This design was run with a modified .lib file in place of the original IHP SG13G2 PDK's. Gate delays, capacitances and power were changed (see the excerpt below), so these are not the results of the original IHP SG13G2. The PDK's .lef, .gds and wire RC files are unchanged.

### src/rtl/psinr_status_sink_if.sv
// psinr_status_sink_if: bundles the snooped cfg handshake, the three status
// streams and the per-job report / counter outputs of psinr_status_sink.
// The slave modport is the sink's view; the master modport is the view of
// whatever drives the status streams and reads the report.
interface psinr_status_sink_if #(
    parameter int CNT_W = 16
) ();
    logic             comb_cfg_valid;
    logic             comb_cfg_ready;
    logic             comb_status_tvalid;
    logic [11:0]      comb_status_tdata;
    logic             comb_status_tready;
    logic             psinr_calc_status_tvalid;
    logic [9:0]       psinr_calc_status_tdata;
    logic             psinr_calc_status_tready;
    logic             psinr_out_status_tvalid;
    logic [6:0]       psinr_out_status_tdata;
    logic             psinr_out_status_tready;
    logic             rpt_valid;
    logic [1:0]       rpt_err;
    logic [11:0]      rpt_comb;
    logic [9:0]       rpt_calc;
    logic [6:0]       rpt_out;
    logic [CNT_W-1:0] ok_cnt;
    logic [CNT_W-1:0] err_cnt;

    modport slave (
        input  comb_cfg_valid, comb_cfg_ready,
        input  comb_status_tvalid, comb_status_tdata,
        output comb_status_tready,
        input  psinr_calc_status_tvalid, psinr_calc_status_tdata,
        output psinr_calc_status_tready,
        input  psinr_out_status_tvalid, psinr_out_status_tdata,
        output psinr_out_status_tready,
        output rpt_valid, rpt_err, rpt_comb, rpt_calc, rpt_out,
        output ok_cnt, err_cnt
    );

    modport master (
        output comb_cfg_valid, comb_cfg_ready,
        output comb_status_tvalid, comb_status_tdata,
        input  comb_status_tready,
        output psinr_calc_status_tvalid, psinr_calc_status_tdata,
        input  psinr_calc_status_tready,
        output psinr_out_status_tvalid, psinr_out_status_tdata,
        input  psinr_out_status_tready,
        input  rpt_valid, rpt_err, rpt_comb, rpt_calc, rpt_out,
        input  ok_cnt, err_cnt
    );
endinterface

### src/rtl/psinr_status_sink.sv
// psinr_status_sink: tracks one PSINR job from the snooped cfg handshake
// through the comb, calc and out status beats (in that order), flags
// ordering / overlap / timeout problems, emits a one-cycle report and keeps
// saturating ok / error job counters.
module psinr_status_sink #(
    parameter int TMO_W   = 16,
    parameter int TMO_CYC = 4096,
    parameter int CNT_W   = 16
) (
    input  logic                clk,
    input  logic                arst_n,
    psinr_status_sink_if.slave  bus
);
    typedef enum logic [2:0] {
        ST_IDLE   = 3'd0,
        ST_W_COMB = 3'd1,
        ST_W_CALC = 3'd2,
        ST_W_OUT  = 3'd3,
        ST_REPORT = 3'd4
    } state_t;

    localparam logic [TMO_W-1:0] TMO_LAST = TMO_W'(TMO_CYC - 1);

    // Saturating +1 for the job counters.
    function automatic logic [CNT_W-1:0] sat_inc(input logic [CNT_W-1:0] v);
        if (v == {CNT_W{1'b1}}) begin
            sat_inc = v;
        end else begin
            sat_inc = v + {{(CNT_W-1){1'b0}}, 1'b1};
        end
    endfunction

    state_t           state_r, state_next_s;
    logic [TMO_W-1:0] timer_r, timer_next_s;
    logic [1:0]       err_r, err_next_s;
    logic [11:0]      comb_r;
    logic [9:0]       calc_r;
    logic [6:0]       out_r;
    logic             rpt_valid_r;
    logic             tready_r;
    logic [CNT_W-1:0] ok_cnt_r, err_cnt_r;

    logic cfg_hs_s, comb_beat_s, calc_beat_s, out_beat_s;
    logic job_start_s, in_wait_s, exp_s, unexp_s;
    logic cap_comb_s, cap_calc_s, cap_out_s;
    state_t adv_state_s;

    // A beat counts only when the sink is offering tready; cfg is snooped.
    assign cfg_hs_s    = bus.comb_cfg_valid & bus.comb_cfg_ready;
    assign comb_beat_s = bus.comb_status_tvalid & tready_r;
    assign calc_beat_s = bus.psinr_calc_status_tvalid & tready_r;
    assign out_beat_s  = bus.psinr_out_status_tvalid & tready_r;

    // Next-state, error, timer and capture decisions.
    always_comb begin
        state_next_s = state_r;
        err_next_s   = err_r;
        timer_next_s = timer_r;
        job_start_s  = 1'b0;
        in_wait_s    = 1'b0;
        exp_s        = 1'b0;
        unexp_s      = 1'b0;
        adv_state_s  = state_r;
        cap_comb_s   = 1'b0;
        cap_calc_s   = 1'b0;
        cap_out_s    = 1'b0;

        case (state_r)
            ST_IDLE: begin
                // Beats in IDLE are consumed and dropped.
                if (cfg_hs_s) begin
                    job_start_s = 1'b1;
                end else begin
                    job_start_s = 1'b0;
                end
            end
            ST_W_COMB: begin
                in_wait_s   = 1'b1;
                exp_s       = comb_beat_s;
                unexp_s     = calc_beat_s | out_beat_s;
                adv_state_s = ST_W_CALC;
                cap_comb_s  = comb_beat_s;
            end
            ST_W_CALC: begin
                in_wait_s   = 1'b1;
                exp_s       = calc_beat_s;
                unexp_s     = comb_beat_s | out_beat_s;
                adv_state_s = ST_W_OUT;
                cap_calc_s  = calc_beat_s;
            end
            ST_W_OUT: begin
                in_wait_s   = 1'b1;
                exp_s       = out_beat_s;
                unexp_s     = comb_beat_s | calc_beat_s;
                adv_state_s = ST_REPORT;
                cap_out_s   = out_beat_s;
            end
            ST_REPORT: begin
                // cfg handshakes here are ignored, not treated as overlap.
                state_next_s = ST_IDLE;
            end
            default: begin
                state_next_s = ST_IDLE;
            end
        endcase

        if (job_start_s) begin
            state_next_s = ST_W_COMB;
            err_next_s   = 2'd0;
            timer_next_s = {TMO_W{1'b0}};
        end else if (in_wait_s) begin
            // First error wins; a timeout below overrides it.
            if (err_r != 2'd0) begin
                err_next_s = err_r;
            end else if (unexp_s) begin
                err_next_s = 2'd2;
            end else if (cfg_hs_s) begin
                err_next_s = 2'd3;
            end else begin
                err_next_s = err_r;
            end
            // The expected beat beats a same-cycle timeout.
            if (exp_s) begin
                state_next_s = adv_state_s;
                timer_next_s = {TMO_W{1'b0}};
            end else if (timer_r == TMO_LAST) begin
                err_next_s   = 2'd1;
                state_next_s = ST_REPORT;
                timer_next_s = {TMO_W{1'b0}};
            end else begin
                timer_next_s = timer_r + {{(TMO_W-1){1'b0}}, 1'b1};
            end
        end else begin
            timer_next_s = timer_r;
        end
    end

    // FSM state, timer and error register.
    always_ff @(posedge clk or negedge arst_n) begin
        if (!arst_n) begin
            state_r <= ST_IDLE;
            timer_r <= {TMO_W{1'b0}};
            err_r   <= 2'd0;
        end else begin
            state_r <= state_next_s;
            timer_r <= timer_next_s;
            err_r   <= err_next_s;
        end
    end

    // Captured payloads: cleared at job start, held until the next job.
    always_ff @(posedge clk or negedge arst_n) begin
        if (!arst_n) begin
            comb_r <= 12'd0;
            calc_r <= 10'd0;
            out_r  <= 7'd0;
        end else if (job_start_s) begin
            comb_r <= 12'd0;
            calc_r <= 10'd0;
            out_r  <= 7'd0;
        end else begin
            if (cap_comb_s) comb_r <= bus.comb_status_tdata;
            if (cap_calc_s) calc_r <= bus.psinr_calc_status_tdata;
            if (cap_out_s)  out_r  <= bus.psinr_out_status_tdata;
        end
    end

    // Registered report strobe and ready; ready drops only for REPORT.
    always_ff @(posedge clk or negedge arst_n) begin
        if (!arst_n) begin
            rpt_valid_r <= 1'b0;
            tready_r    <= 1'b0;
        end else begin
            rpt_valid_r <= (state_next_s == ST_REPORT);
            tready_r    <= (state_next_s != ST_REPORT);
        end
    end

    // Job counters bump on entry to REPORT so they line up with rpt_valid.
    always_ff @(posedge clk or negedge arst_n) begin
        if (!arst_n) begin
            ok_cnt_r  <= {CNT_W{1'b0}};
            err_cnt_r <= {CNT_W{1'b0}};
        end else if (state_next_s == ST_REPORT && state_r != ST_REPORT) begin
            if (err_next_s == 2'd0) begin
                ok_cnt_r <= sat_inc(ok_cnt_r);
            end else begin
                err_cnt_r <= sat_inc(err_cnt_r);
            end
        end else begin
            ok_cnt_r  <= ok_cnt_r;
            err_cnt_r <= err_cnt_r;
        end
    end

    assign bus.comb_status_tready       = tready_r;
    assign bus.psinr_calc_status_tready = tready_r;
    assign bus.psinr_out_status_tready  = tready_r;
    assign bus.rpt_valid                = rpt_valid_r;
    assign bus.rpt_err                  = err_r;
    assign bus.rpt_comb                 = comb_r;
    assign bus.rpt_calc                 = calc_r;
    assign bus.rpt_out                  = out_r;
    assign bus.ok_cnt                   = ok_cnt_r;
    assign bus.err_cnt                  = err_cnt_r;
endmodule

### src/flat_wrapper.sv
// flat-port wrapper written by rule: the top's interface ports become plain ports
module psinr_status_sink_flat 
#(
    parameter int TMO_W   = 16,
    parameter int TMO_CYC = 4096,
    parameter int CNT_W   = 16
)
  (clk, arst_n, bus_comb_cfg_valid, bus_comb_cfg_ready, bus_comb_status_tvalid, bus_comb_status_tdata, bus_comb_status_tready, bus_psinr_calc_status_tvalid, bus_psinr_calc_status_tdata, bus_psinr_calc_status_tready, bus_psinr_out_status_tvalid, bus_psinr_out_status_tdata, bus_psinr_out_status_tready, bus_rpt_valid, bus_rpt_err, bus_rpt_comb, bus_rpt_calc, bus_rpt_out, bus_ok_cnt, bus_err_cnt);
  psinr_status_sink_if #(.CNT_W(CNT_W)) bus_i ();
  input  logic clk;
  input  logic arst_n;
  input wire logic [$bits(bus_i.comb_cfg_valid)-1:0] bus_comb_cfg_valid;
  input wire logic [$bits(bus_i.comb_cfg_ready)-1:0] bus_comb_cfg_ready;
  input wire logic [$bits(bus_i.comb_status_tvalid)-1:0] bus_comb_status_tvalid;
  input wire logic [$bits(bus_i.comb_status_tdata)-1:0] bus_comb_status_tdata;
  output wire logic [$bits(bus_i.comb_status_tready)-1:0] bus_comb_status_tready;
  input wire logic [$bits(bus_i.psinr_calc_status_tvalid)-1:0] bus_psinr_calc_status_tvalid;
  input wire logic [$bits(bus_i.psinr_calc_status_tdata)-1:0] bus_psinr_calc_status_tdata;
  output wire logic [$bits(bus_i.psinr_calc_status_tready)-1:0] bus_psinr_calc_status_tready;
  input wire logic [$bits(bus_i.psinr_out_status_tvalid)-1:0] bus_psinr_out_status_tvalid;
  input wire logic [$bits(bus_i.psinr_out_status_tdata)-1:0] bus_psinr_out_status_tdata;
  output wire logic [$bits(bus_i.psinr_out_status_tready)-1:0] bus_psinr_out_status_tready;
  output wire logic [$bits(bus_i.rpt_valid)-1:0] bus_rpt_valid;
  output wire logic [$bits(bus_i.rpt_err)-1:0] bus_rpt_err;
  output wire logic [$bits(bus_i.rpt_comb)-1:0] bus_rpt_comb;
  output wire logic [$bits(bus_i.rpt_calc)-1:0] bus_rpt_calc;
  output wire logic [$bits(bus_i.rpt_out)-1:0] bus_rpt_out;
  output wire logic [$bits(bus_i.ok_cnt)-1:0] bus_ok_cnt;
  output wire logic [$bits(bus_i.err_cnt)-1:0] bus_err_cnt;
  assign bus_i.comb_cfg_valid = bus_comb_cfg_valid;
  assign bus_i.comb_cfg_ready = bus_comb_cfg_ready;
  assign bus_i.comb_status_tvalid = bus_comb_status_tvalid;
  assign bus_i.comb_status_tdata = bus_comb_status_tdata;
  assign bus_comb_status_tready = bus_i.comb_status_tready;
  assign bus_i.psinr_calc_status_tvalid = bus_psinr_calc_status_tvalid;
  assign bus_i.psinr_calc_status_tdata = bus_psinr_calc_status_tdata;
  assign bus_psinr_calc_status_tready = bus_i.psinr_calc_status_tready;
  assign bus_i.psinr_out_status_tvalid = bus_psinr_out_status_tvalid;
  assign bus_i.psinr_out_status_tdata = bus_psinr_out_status_tdata;
  assign bus_psinr_out_status_tready = bus_i.psinr_out_status_tready;
  assign bus_rpt_valid = bus_i.rpt_valid;
  assign bus_rpt_err = bus_i.rpt_err;
  assign bus_rpt_comb = bus_i.rpt_comb;
  assign bus_rpt_calc = bus_i.rpt_calc;
  assign bus_rpt_out = bus_i.rpt_out;
  assign bus_ok_cnt = bus_i.ok_cnt;
  assign bus_err_cnt = bus_i.err_cnt;
  psinr_status_sink #(.TMO_W(TMO_W), .TMO_CYC(TMO_CYC), .CNT_W(CNT_W)) u_core (.clk(clk), .arst_n(arst_n), .bus(bus_i));
endmodule
### config.mk
export PLATFORM = ihp-sg13g2
export DESIGN_NAME = psinr_status_sink_flat
export DESIGN_NICKNAME = d
export VERILOG_FILES = /design/src/rtl/psinr_status_sink_if.sv /design/src/rtl/psinr_status_sink.sv /design/src/flat_wrapper.sv
export SDC_FILE = /design/constraint.sdc
export NUM_CORES = 1
export LEC_CHECK = 0
export BUFFER_PORTS_ARGS = -buffer_cell sg13g2_buf_2
export CAP_MARGIN = 20
export CORE_MARGIN = 24
export CORE_UTILIZATION = 45
export DETAILED_ROUTE_END_ITERATION = 10
export LIB_FILES = /design/modified/sg13g2_stdcell_typ_1p20V_25C.lib
export PLACE_DENSITY = 0.72
export SKIP_CTS_REPAIR_TIMING = 1
export SYNTH_ARGS = -nofsm -noshare
export SYNTH_HDL_FRONTEND = slang
export SYNTH_SLANG_ARGS = --single-unit
export TNS_END_PERCENT = 100
### constraint.sdc
create_clock -name clk -period 4.4 [get_ports clk]
set_input_delay 0.22 -clock clk [delete_from_list [all_inputs] [get_ports clk]]
set_output_delay 0.22 -clock clk [all_outputs]
set_load 0.1 [all_outputs]
### ihp-sg13g2_excerpts/config.mk
# From ihp-sg13g2/config.mk (excerpt)
# The design's config.mk overrides what is set with ?=.
export DONT_USE_CELLS += \
sg13g2_lgcp_1 \
sg13g2_sighold \
sg13g2_slgcp_1 \
sg13g2_dfrbp_2
export IO_PLACER_V ?= Metal2
export IO_PLACER_H ?= Metal3
export CORE_MARGIN ?= 17.5
export PLACE_DENSITY ?= 0.65
export MIN_ROUTING_LAYER    ?= Metal2
export MAX_ROUTING_LAYER    ?= Metal5
### ihp-sg13g2_excerpts/tech.lef
# From ihp-sg13g2/lef/sg13g2_tech.lef (excerpt)
LAYER Metal2
  TYPE ROUTING ;
  DIRECTION VERTICAL ;
  PITCH 0.48 ;
  WIDTH 0.20 ;
END Metal2
LAYER Metal3
  TYPE ROUTING ;
  DIRECTION HORIZONTAL ;
  PITCH 0.42 ;
  WIDTH 0.20 ;
END Metal3
LAYER Metal4
  TYPE ROUTING ;
  DIRECTION VERTICAL ;
  PITCH 0.48 ;
  WIDTH 0.20 ;
END Metal4
LAYER Metal5
  TYPE ROUTING ;
  DIRECTION HORIZONTAL ;
  PITCH 0.42 ;
  WIDTH 0.20 ;
END Metal5
# From ihp-sg13g2/lef/sg13g2_stdcell.lef (excerpt)
SITE CoreSite
  CLASS CORE ;
  SIZE 0.48 BY 3.78 ;
END CoreSite
### ihp-sg13g2_excerpts/setRC.tcl
# From ihp-sg13g2/setRC.tcl (excerpt)
# kohm/um and pF/um, for estimates until the routed wires are extracted.
set_layer_rc -layer Metal2 -resistance 2.53519E-03 -capacitance 1.69121E-04
set_layer_rc -layer Metal3 -resistance 1.54329E-03 -capacitance 1.82832E-04
set_layer_rc -layer Metal4 -resistance 6.31424E-04 -capacitance 1.66454E-04
set_layer_rc -layer Metal5 -resistance 6.84051E-04 -capacitance 8.57431E-05
set_wire_rc -signal -resistance 2.07259E-03 -capacitance 1.73072E-04
set_wire_rc -clock -resistance 2.48603E-03 -capacitance 1.44812E-04
### ihp-sg13g2_excerpts/modified/cells.lib
/* Modified .lib (not the original IHP SG13G2 values) */
/* An excerpt, not the whole library; the values are the modified ones that the flow read. It holds,
   for a selection of cell families, the type with the most total area after synthesis (run 1). Some
   cells of the worst setup path after layout (run 1) are included. Delay tables are given for some
   arcs of that path, cut to the rows and columns near its slews and loads. Where several tables fit
   an arc's edges, the slowest sets its delay; tables that set no delay on this path are left out.
   The other tables are samples, cut to their first index points. Everything else is left out. */
/* /design/modified/sg13g2_stdcell_typ_1p20V_25C.lib (modified) */
library (sg13g2_stdcell_typ_1p20V_25C) {
  delay_model : table_lookup;
  capacitive_load_unit (1,pf);
  leakage_power_unit : "1pW";
  time_unit : "1ns";
  voltage_unit : "1V";
  input_threshold_pct_fall : 50;
  input_threshold_pct_rise : 50;
  nom_voltage : 1.2;
  output_threshold_pct_fall : 50;
  output_threshold_pct_rise : 50;
  slew_lower_threshold_pct_fall : 20;
  slew_lower_threshold_pct_rise : 20;
  slew_upper_threshold_pct_fall : 80;
  slew_upper_threshold_pct_rise : 80;
  power_lut_template (POWER_7x7ds1) {
    variable_1 : input_transition_time;
    variable_2 : total_output_net_capacitance;
  }
  lu_table_template (TIMING_DELAY_7x7ds1) {
    variable_1 : input_net_transition;
    variable_2 : total_output_net_capacitance;
  }
  power_lut_template (passive_POWER_7x1ds1) {
    variable_1 : input_transition_time;
  }
  cell (sg13g2_a22oi_1) {
    area : 10.8486;
    cell_leakage_power : 231.905;
    pin (Y) {
      direction : "output";
      function : "!((A1*A2)+(B1*B2))";
      timing () {
        related_pin : "A2";
        timing_sense : negative_unate;
        timing_type : combinational;
        when : "(A1 * B1)";
        cell_rise (TIMING_DELAY_7x7ds1) {
          index_1 ("0.0186, 0.0966, 0.174");
          index_2 ("0.001, 0.0234");
          values ( \
            "0.0798088, 0.249821", \
            "0.118868, 0.293736", \
            "0.14332, 0.3306" \
          );
        }
      }
      internal_power () {
        related_pin : "B2";
        rise_power (POWER_7x7ds1) {
          index_1 ("0.0186, 0.0966, 0.174");
          index_2 ("0.001, 0.0234, 0.039");
          values ( \
            "0.00236625, 0.00258969, 0.00257891", \
            "0.00212411, 0.00238293, 0.00243818", \
            "0.00217203, 0.00236518, 0.00235738" \
          );
        }
      }
    }
    pin (A1) {
      direction : "input";
      capacitance : 0.0036933;
    }
    pin (A2) {
      direction : "input";
      capacitance : 0.00368387;
    }
    pin (B1) {
      direction : "input";
      capacitance : 0.00361507;
    }
    pin (B2) {
      direction : "input";
      capacitance : 0.00358831;
    }
  }
  cell (sg13g2_and4_1) {
    area : 14.5152;
    cell_leakage_power : 192.924;
    pin (X) {
      direction : "output";
      function : "(A*B*C*D)";
      timing () {
        related_pin : "A";
        timing_sense : positive_unate;
        timing_type : combinational;
        cell_rise (TIMING_DELAY_7x7ds1) {
          index_1 ("0.0186, 0.0966, 0.174");
          index_2 ("0.001, 0.0234, 0.039");
          values ( \
            "0.11037, 0.19075, 0.234951", \
            "0.139544, 0.220591, 0.264713", \
            "0.163372, 0.245308, 0.289724" \
          );
        }
      }
    }
    pin (A) {
      direction : "input";
      capacitance : 0.00367314;
    }
    pin (B) {
      direction : "input";
      capacitance : 0.00386847;
    }
    pin (C) {
      direction : "input";
      capacitance : 0.00386134;
    }
    pin (D) {
      direction : "input";
      capacitance : 0.00387368;
    }
  }
  cell (sg13g2_buf_1) {
    area : 7.2576;
    cell_leakage_power : 185.333;
    pin (X) {
      direction : "output";
      function : "A";
      timing () {
        related_pin : "A";
        timing_sense : positive_unate;
        timing_type : combinational;
        cell_rise (TIMING_DELAY_7x7ds1) {
          index_1 ("0.0966, 0.174, 0.3294");
          index_2 ("0.0234, 0.039, 0.0648, 0.108");
          values ( \
            "0.155197, 0.20059, 0.275278, 0.400425", \
            "0.17761, 0.222917, 0.29773, 0.42271", \
            "0.210812, 0.256033, 0.330509, 0.455342" \
          );
        }
      }
    }
    pin (A) {
      direction : "input";
      capacitance : 0.00271607;
    }
  }
  cell (sg13g2_dfrbpq_1) {
    area : 48.9888;
    cell_leakage_power : 765.774;
    pin (Q) {
      direction : "output";
      function : "IQ";
      timing () {
        related_pin : "CLK";
        timing_sense : non_unate;
        timing_type : rising_edge;
        cell_rise (TIMING_DELAY_7x7ds1) {
          index_1 ("0.0186, 0.0966, 0.174");
          index_2 ("0.0234, 0.039, 0.0648");
          values ( \
            "0.221556, 0.264872, 0.336742", \
            "0.259702, 0.303134, 0.374646", \
            "0.28525, 0.328671, 0.400172" \
          );
        }
      }
    }
    pin (CLK) {
      direction : "input";
      capacitance : 0.00393295;
      internal_power () {
        rise_power (passive_POWER_7x1ds1) {
          index_1 ("0.0186, 0.0966, 0.174");
          values ( \
            "0.00684902, 0.00660951, 0.00662588" \
          );
        }
      }
    }
    pin (D) {
      direction : "input";
      capacitance : 0.00201586;
    }
    pin (RESET_B) {
      direction : "input";
      capacitance : 0.00722306;
    }
    ff (IQ,IQN) {
      clear : "RESET_B'";
      clocked_on : "CLK";
      next_state : "D";
    }
  }
  cell (sg13g2_inv_1) {
    area : 5.4432;
    cell_leakage_power : 94.5048;
    pin (Y) {
      direction : "output";
      function : "!(A)";
      timing () {
        related_pin : "A";
        timing_sense : negative_unate;
        timing_type : combinational;
        cell_fall (TIMING_DELAY_7x7ds1) {
          index_1 ("0.0186, 0.0966, 0.174, 0.3294");
          index_2 ("0.001, 0.0234, 0.039");
          values ( \
            "0.0198838, 0.0721482, 0.106608", \
            "0.0396842, 0.11785, 0.155482", \
            "0.0504068, 0.151895, 0.196172", \
            "0.0639681, 0.20284, 0.259958" \
          );
        }
      }
    }
    pin (A) {
      direction : "input";
      capacitance : 0.00381371;
    }
  }
  cell (sg13g2_mux2_1) {
    area : 18.144;
    cell_leakage_power : 288.217;
    pin (X) {
      direction : "output";
      function : "(!S*A0)+(S*A1)";
      timing () {
        related_pin : "A0";
        timing_sense : positive_unate;
        timing_type : combinational;
        cell_rise (TIMING_DELAY_7x7ds1) {
          index_1 ("0.0186, 0.0966, 0.174");
          index_2 ("0.001, 0.0234, 0.039");
          values ( \
            "0.0863164, 0.163473, 0.211971", \
            "0.125117, 0.202637, 0.251241", \
            "0.151521, 0.230016, 0.278776" \
          );
        }
      }
    }
    pin (A0) {
      direction : "input";
      capacitance : 0.00316983;
    }
    pin (A1) {
      direction : "input";
      capacitance : 0.00328846;
    }
    pin (S) {
      direction : "input";
      capacitance : 0.00575735;
    }
  }
  cell (sg13g2_nand2_1) {
    area : 7.2576;
    cell_leakage_power : 78.8082;
    pin (Y) {
      direction : "output";
      function : "!(A*B)";
    }
    pin (A) {
      direction : "input";
      capacitance : 0.00343426;
    }
    pin (B) {
      direction : "input";
      capacitance : 0.00354396;
    }
  }
  cell (sg13g2_nand2b_1) {
    area : 9.072;
    pin (Y) {
      direction : "output";
      function : "!(!A_N*B)";
      timing () {
        related_pin : "B";
        timing_sense : negative_unate;
        timing_type : combinational;
        cell_rise (TIMING_DELAY_7x7ds1) {
          index_1 ("0.0966, 0.174, 0.3294");
          index_2 ("0.001, 0.0234, 0.039, 0.0648");
          values ( \
            "0.0764152, 0.195389, 0.260363, 0.365239", \
            "0.0966129, 0.245979, 0.318204, 0.426815", \
            "0.123599, 0.325285, 0.415388, 0.540845" \
          );
        }
      }
    }
    pin (A_N) {
      direction : "input";
      capacitance : 0.00266819;
    }
    pin (B) {
      direction : "input";
      capacitance : 0.00360019;
    }
  }
  cell (sg13g2_nor2_1) {
    area : 7.2576;
    cell_leakage_power : 135.165;
    pin (Y) {
      direction : "output";
      function : "!(A+B)";
    }
    pin (A) {
      direction : "input";
      capacitance : 0.00410492;
    }
    pin (B) {
      direction : "input";
      capacitance : 0.00394073;
    }
  }
  cell (sg13g2_nor3_1) {
    area : 9.072;
    pin (Y) {
      direction : "output";
      function : "!(A+B+C)";
      timing () {
        related_pin : "C";
        timing_sense : negative_unate;
        timing_type : combinational;
        cell_rise (TIMING_DELAY_7x7ds1) {
          index_1 ("0.0966, 0.174, 0.3294");
          index_2 ("0.039, 0.0648");
          values ( \
            "0.460492, 0.707027", \
            "0.493208, 0.739987", \
            "0.563213, 0.810153" \
          );
        }
      }
    }
    pin (A) {
      direction : "input";
      capacitance : 0.00406482;
    }
    pin (B) {
      direction : "input";
      capacitance : 0.00408005;
    }
    pin (C) {
      direction : "input";
      capacitance : 0.00391333;
    }
  }
  cell (sg13g2_o21ai_1) {
    area : 9.072;
    cell_leakage_power : 224.153;
    pin (Y) {
      direction : "output";
      function : "!((A1+A2)*B1)";
      timing () {
        related_pin : "A2";
        timing_sense : negative_unate;
        timing_type : combinational;
        cell_fall (TIMING_DELAY_7x7ds1) {
          index_1 ("0.174, 0.3294");
          index_2 ("0.001, 0.0234");
          values ( \
            "0.110649, 0.290548", \
            "0.132744, 0.358987" \
          );
        }
      }
    }
    pin (A1) {
      direction : "input";
      capacitance : 0.00397843;
    }
    pin (A2) {
      direction : "input";
      capacitance : 0.00394191;
    }
    pin (B1) {
      direction : "input";
      capacitance : 0.00378736;
    }
  }
  cell (sg13g2_or2_1) {
    area : 9.072;
    cell_leakage_power : 147.066;
    pin (X) {
      direction : "output";
      function : "(A+B)";
      timing () {
        related_pin : "A";
        timing_sense : positive_unate;
        timing_type : combinational;
        cell_rise (TIMING_DELAY_7x7ds1) {
          index_1 ("0.0186, 0.0966");
          index_2 ("0.001, 0.0234, 0.039");
          values ( \
            "0.0670764, 0.145586, 0.197271", \
            "0.111301, 0.190433, 0.242182" \
          );
        }
      }
    }
    pin (A) {
      direction : "input";
      capacitance : 0.00318469;
    }
    pin (B) {
      direction : "input";
      capacitance : 0.00296328;
    }
  }
  cell (sg13g2_xor2_1) {
    area : 14.5152;
    cell_leakage_power : 267.985;
    pin (X) {
      direction : "output";
      function : "(A^B)";
      timing () {
        related_pin : "A";
        timing_sense : non_unate;
        timing_type : combinational;
        cell_rise (TIMING_DELAY_7x7ds1) {
          index_1 ("0.0186, 0.0966, 0.174");
          index_2 ("0.001, 0.0234, 0.039");
          values ( \
            "0.04933, 0.16016, 0.236068", \
            "0.0733653, 0.187964, 0.264119", \
            "0.088074, 0.211369, 0.288161" \
          );
        }
      }
      internal_power () {
        related_pin : "B";
        rise_power (POWER_7x7ds1) {
          index_1 ("0.0186, 0.0966");
          index_2 ("0.001, 0.0234");
          values ( \
            "0.0066794, 0.00628583", \
            "0.00602436, 0.00597218" \
          );
        }
      }
    }
    pin (A) {
      direction : "input";
      capacitance : 0.0075263;
    }
    pin (B) {
      direction : "input";
      capacitance : 0.00672765;
    }
  }
}
The following results are with the modified .lib, not the original.
# Use of the excerpt's cells after synthesis (run 1)
[synth_cells_by_type]
columns = ["cell", "count", "total_area_um2"]
rows = [
  ["dfrbpq_1", 83, 4066.1],
  ["a22oi_1", 28, 303.8],
  ["xor2_1", 17, 246.8],
  ["inv_1", 41, 223.2],
  ["nor2_1", 30, 217.7],
  ["nand2_1", 28, 203.2],
  ["nand2b_1", 12, 108.9],
  ["o21ai_1", 11, 99.8],
  ["nor3_1", 9, 81.6],
  ["and4_1", 5, 72.6],
  ["buf_1", 7, 50.8],
  ["mux2_1", 2, 36.3],
  ["or2_1", 3, 27.2],
  ["other types (17)", 107, 1208.4],
  ["all cells", 383, 6946.3],
]

# Slew, load and delay along the final worst setup path (run 1)
# With extracted wires. A load is pins plus wire; the timer also models wire resistance, so a delay can differ from the table's value at that load.
[layout_launch]
kind = "register -> register"
launch_clock_arrival_ns = 0.3731
[layout_arcs]
columns = ["cell", "arc", "edge_in_out", "wire_delay_in_ns", "input_transition_ns", "fanout", "output_load_pF", "arc_delay_ns", "out_arrival_ns"]
rows = [
  ["dfrbpq_1", "CLK to Q", "rise to rise", 0.0000, 0.0404, 8, 0.0378, 0.2716, 0.6447],
  ["nand3b_1", "C to Y", "rise to fall", 0.0010, 0.1583, 4, 0.0211, 0.3389, 0.9846],
  ["nor3_1", "C to Y", "fall to rise", 0.0002, 0.2935, 8, 0.0396, 0.5521, 1.5369],
  ["nor2_1", "A to Y", "rise to fall", 0.0006, 0.5704, 2, 0.0077, 0.1709, 1.7084],
  ["nand2b_1", "B to Y", "fall to rise", 0.0000, 0.1264, 5, 0.0244, 0.2189, 1.9274],
  ["buf_1", "A to X", "rise to rise", 0.0002, 0.1790, 8, 0.0408, 0.2288, 2.1565],
  ["o21ai_1", "A2 to Y", "rise to fall", 0.0001, 0.1784, 1, 0.0045, 0.1393, 2.2959],
  ["a22oi_1", "A2 to Y", "fall to rise", 0.0000, 0.1255, 1, 0.0044, 0.1555, 2.4514],
  ["inv_1", "A to Y", "rise to fall", 0.0000, 0.1108, 1, 0.0033, 0.0502, 2.5017],
]
[layout_path_end]
arrival_ns = 2.5017
required_time_ns = 4.6613
setup_slack_ns = 2.1596

The following results are with the modified .lib, not the original.
==> results.cfg, run 1 <==
[run_status]
run_status = finished with violations
violations = fanout limit

[die]
dieHeight_microns = 172
fp-row-count = 32
die_area_sq_um = 29700
initial_core_util = 0.464
io_pins = 103
die_w_microns = 172
core_area_sq_um = 15000
taps = 0

[detailed_routing]
drc = 0
antenna_left = 0
wl_metal3_microns = 5910
vias_per_cell = 5.93
wl_per_cell_microns = 26.5
routed-wl-metal4_microns = 228
via_count = 3133
wl_microns = 14000
dr.max_layer_used = Metal4
drtIter0Drc = 190
dr.pass1.iters = 4
wl_metal2_microns = 7870

[yosys]
synth_seq_cells = 83
synth_warnings = 1
synth.avg_cell_area_sq_um = 18.1
synthFlopType = dfrbpq_1
synth_seq_area_share = 0.585
synthTopCellsByArea = dfrbpq_1, a22oi_1, xor2_1
synth.distinct_cells = 30
synth_top_cell_area_share = 0.585
synth.most_common_cell = dfrbpq_1
ys_top_cells_by_count = dfrbpq_1, inv_1, nor2_1
syn_nets = 419
synthCells = 383
syn_area_sq_um = 6950
yosysTopAreaCell = dfrbpq_1

[timing]
drv_fanout = 1
skew_ns = 0.00677
holdWs_ns = 0.0619
setup_ws_ns = 2.16
setup_tns_ns = 0
final-setup-viol-count = 0
slew_headroom = 0.773
drv_slew = 0
hold_viol_final = 0
worst_pin_slew_ns = 0.570
min_period_ns = 2.24
fmax_ghz = 0.446
rsz0062_at_grt = false
post-route-period-util = 0.509

[global_route]
grt_pass1_vias = 3243
grt_usage = 0.0652
antenna_found_initial = 0
grt_max_degree = 17
overflow = 0
grt_pass1_wl_microns = 21700

[clock_tree]
cts.sinks = 83
cts_buffer_depth = 2
cts-root-buf = buf_4
clkLatencyLatePin_ns = 0.38
cts_tree = built
cts_buffers = 17
h-tree-depth = 4
clk_pin_slew_ns = 0.04

[critical_path]
crit_path_max_fanout = 8
criticalPathCategory = reg2reg
cp-end-kind = flip-flop
path_cells = nand3b_1, nor3_1, nor2_1, nand2b_1, buf_1, o21ai_1, a22oi_1, inv_1
critPathArrivalTime_ns = 2.50
max_stage_delay_ns = 0.55
crit_slowest_cell = nor3_1
cp.required_ns = 4.66
setup.worst_path.start_class = flip-flop

[pwr]
p_leak_nw = 763
vdd.ir_drop.worst_v = 0.00440
powerDensity_nw_per_um2 = 279
power.total_w = 0.00235

[layout]
nFillCells = 828
drive_above_1_share = 0.237
area_growth_syn_to_layout_pct = 21.2
final_util = 0.562
nets = 553
insertedDiodeCount = 0

[placement]
pre_cts_slack_ns = 2.17
gp_routability_congestion = 0.527
io_buffers = 102
hpwl_microns = 11300

[run]
drv_cap = 0

[hold_path]
hold_path_class = in2reg
-- final cells by class --
cell class	instances	area, sq um	share of cell area
timing repair buffer	126	1100	0.131
clock buffer	17	392	0.0466
inverter	41	223	0.0265
sequential	83	4070	0.483
multi-input combinational	248	2570	0.305
clock inverter	13	70.8	0.00841
-- per-stage QoR --
stage	cell area, sq um	cells
4_1_cts	8420	528
6_report	8420	528
2_1_floorplan	6950	383
5_1_grt	8420	528
3_3_place_gp	7950	498
3_5_place_dp	7950	498
-- metal layers --
| layer | global-route usage | vias to the layer above |
|---|---|---|
| Metal1 | - | 1663 |
| Metal2 | 0.174 | 1422 |
| Metal3 | 0.0957 | 48 |
| Metal4 | 0 | 0 |
| Metal5 | 0 | - |
-- worst max-delay path, delay by kind of cell, from the launching register on --
kind,cells,cell delay (ns)
AO/OA/AOI/OAI,2,0.30
buffers and inverters,2,0.28
flip-flops,1,0.27
AND/OR/NAND/NOR,4,1.28
-- sequential cells by signal, summed over array words and instances, names as in the netlist --
| name | count |
|---|---|
| u_core.bus.comb_status_tready | 1 |
| u_core.bus.err_cnt | 16 |
| u_core.bus.ok_cnt | 16 |
| u_core.bus.rpt_calc | 10 |
| u_core.bus.rpt_comb | 12 |
| u_core.bus.rpt_err | 2 |
| u_core.bus.rpt_out | 7 |
| u_core.bus.rpt_valid | 1 |
| u_core.state_r | 2 |
| u_core.timer_r | 16 |
-- placed cells by master (no fill, tap or decap), drive strengths merged, types with 9 or more instances in the layout --
cell type / n
dfrbpq: 83
nor3: 11
buf: 143
nand4: 9
nand3: 18
nor2: 31
a22oi: 28
o21ai: 11
nand2b: 12
nor4: 12
inv: 54
xnor2: 16
a21oi: 19
nand2: 28
xor2: 17
-- power by group --
group,internal [W],switching [W]
clock network,0.000232,0.000243
registers,0.000781,0.0000939
logic,0.000176,0.000824
-- path summary, 6_finish.rpt --
check                                    endpoint  cells after the start                      startpoint  slack [ns]
setup / recovery               u_core.timer_r[12]                      8               u_core.state_r[1]        2.16
hold / removal             u_core.bus.rpt_calc[5]                      3  bus_psinr_calc_status_tdata[5]        0.06
setup reg to reg               u_core.timer_r[12]                      8               u_core.state_r[1]        2.16
hold reg to reg              u_core.bus.ok_cnt[2]                      1            u_core.bus.ok_cnt[2]        0.29
max in group asynchronous   u_core.bus.ok_cnt[13]                      5                          arst_n        3.05
min in group asynchronous   u_core.bus.err_cnt[0]                      1                          arst_n        0.07
-- logic make-up (layout without fill, tap and decap cells) --
kind of cell              Yosys count  after routing  share of synthesized area
DFF                                83             83                      0.585
and+or+nand+nor                   146            146                      0.195
buffers and inverters              52            197                     0.0454
xor gates and xnor gates           33             33                     0.0690
muxes                               2              2                    0.00522
AOI/OAI and AO/OA                  67             67                      0.100
Power figures use the tool's default switching activity.
==> run 2: changes to the inputs <==
==> constraint.sdc (replaced) <==
create_clock -name clk -period 2.33 [get_ports clk]
set_input_delay 0.1165 -clock clk [delete_from_list [all_inputs] [get_ports clk]]
set_output_delay 0.1165 -clock clk [all_outputs]
set_load 0.1 [all_outputs]
The following results are with the modified .lib, not the original.
==> results.cfg, run 2 (same netlist as run 1, synthesis figures left out) <==
[detailed_routing]
via_count = 3350
dr.pass1.iters = 4
drc = 0
wl_per_cell_microns = 25.9
wl_microns = 14600
drtIter0Drc = 193
antenna_left = 0
vias_per_cell = 5.96

[timing]
worst_pin_slew_ns = 0.496
final-setup-viol-count = 0
hold_viol_final = 0
drv_fanout = 1
post-route-period-util = 0.905
setup_tns_ns = 0
min_period_ns = 2.11
skew_ns = 0.00520
drv_slew = 0
slew_headroom = 0.802
rsz0062_at_grt = false
fmax_ghz = 0.474

[critical_path]
critPathArrivalTime_ns = 2.36
crit_slowest_cell = a221oi_1
cp.required_ns = 2.58
cp-end-kind = flip-flop
setup.worst_path.start_class = flip-flop
path_cells = nand3b_1, a21oi_1, nor3_1, a221oi_1, buf_1, nor4_1, xor2_1
max_stage_delay_ns = 0.50
criticalPathCategory = reg2reg
crit_path_max_fanout = 7

[die]
fp-row-count = 32
die_area_sq_um = 29700
io_pins = 103
taps = 0
initial_core_util = 0.464
core_area_sq_um = 15000
die_w_microns = 172
dieHeight_microns = 172

[clock_tree]
cts-root-buf = buf_4
cts_buffer_depth = 2
h-tree-depth = 4
cts_buffers = 17
cts.sinks = 83
clkLatencyLatePin_ns = 0.38
cts_tree = built
clk_pin_slew_ns = 0.04

[placement]
hpwl_microns = 11000
dp.cells = 503
gp_routability_congestion = 0.560
io_buffers = 102

[pwr]
pwr-share-clk = 0.201
power_frac_comb = 0.430
power.switching_w = 0.00221
seqPwrFrac = 0.369
p_int_w = 0.00228
p_leak_nw = 727
powerDensity_nw_per_um2 = 503
vdd.ir_drop.worst_v = 0.00781
swShare = 0.493

[global_route]
antenna_found_initial = 0
overflow = 0
grt_pass1_vias = 3365
grt_max_degree = 17
grt_pass1_wl_microns = 21600
grt_usage = 0.0647

[layout]
nets = 587
drive_above_1_share = 0.228
stdcell_count = 562
nFillCells = 778
final_common_cell = buf_2
layout_common_cells = buf_2, dfrbpq_1, inv_1, nor2_1
insertedDiodeCount = 0
multi_input_area_sq_um = 2570
seq_area_sq_um = 4070
area_growth_syn_to_layout_pct = 28.6

[run_status]
violations = fanout limit
run_status = finished with violations

[hold_path]
hold_path_class = in2async

[run]
drv_cap = 0
==> run 2: cell count changes in the layout (fill, tap and decap cells not counted), sizes merged <==
cell / change
dlygate4sd3: +29
buf: +5
==> run 2: power by group through the flow <==
stage	Sequential [W]	Clock, W	Combinational (W)
detailed placement	0.00166	0	0.00191
CTS	0.00166	0.000922	0.00191
global route	0.00169	0.000980	0.00204
finish	0.00166	0.000901	0.00193
floorplan	0.00257	0	0.000567
global placement	0.00166	0	0.00188
==> run 2: critical path, delay by kind of cell, from the launching register on <==
kind,cells,cell delay [ns]
AOI/OAI and AO/OA,2,0.77
xor gates and xnor gates,1,0.10
buffers and inverters,1,0.27
DFF,1,0.28
and+or+nand+nor,3,0.56
==> run 2: final cells by class <==
cell class                      instances  share of cell area
Multi-Input combinational cell        248               0.287
Timing Repair Buffer                  160               0.180
Inverter                               41              0.0250
Clock inverter                         13             0.00792
Clock buffer                           17              0.0439
Sequential cell                        83               0.456
==> run 2: routing by layer <==
metal	global-route usage	vias up	wire length (microns)
Metal1	-	1730	-
Metal2	0.157	1554	7930
Metal3	0.107	64	6370
Metal4	0	2	272
Metal5	0	-	1
==> run 2: final timing paths <==
check | startpoint | to | slack (ns) | cells past startpoint
worst max-delay path | u_core.bus.comb_status_tready | u_core.bus.ok_cnt[5] | 0.22 | 7
worst min register to register | u_core.bus.ok_cnt[2] | u_core.bus.ok_cnt[2] | 0.28 | 1
worst min-delay path | arst_n | u_core.bus.rpt_comb[3] | 0.02 | 1
max in group asynchronous | arst_n | u_core.timer_r[6] | 1.64 | 3
worst max register to register | u_core.bus.comb_status_tready | u_core.bus.ok_cnt[5] | 0.22 | 7
min in group clk | bus_psinr_out_status_tvalid | u_core.bus.rpt_valid | 0.24 | 5
==> run 2: metrics by stage <==
stage	setup WS [ns]	instance area, sq um	utilization	total power, W	hold WS, ns
global route	0.0325	8930	0.596	0.00471	0.0144
global placement	0.329	8000	0.534	0.00354	0.270
detailed placement	0.205	8000	0.534	0.00357	0.272
floorplan	0.0611	6950	-	0.00314	0.214
finish	0.222	8930	0.596	0.00449	0.0245
CTS	0.177	8460	0.565	0.00448	-0.0494
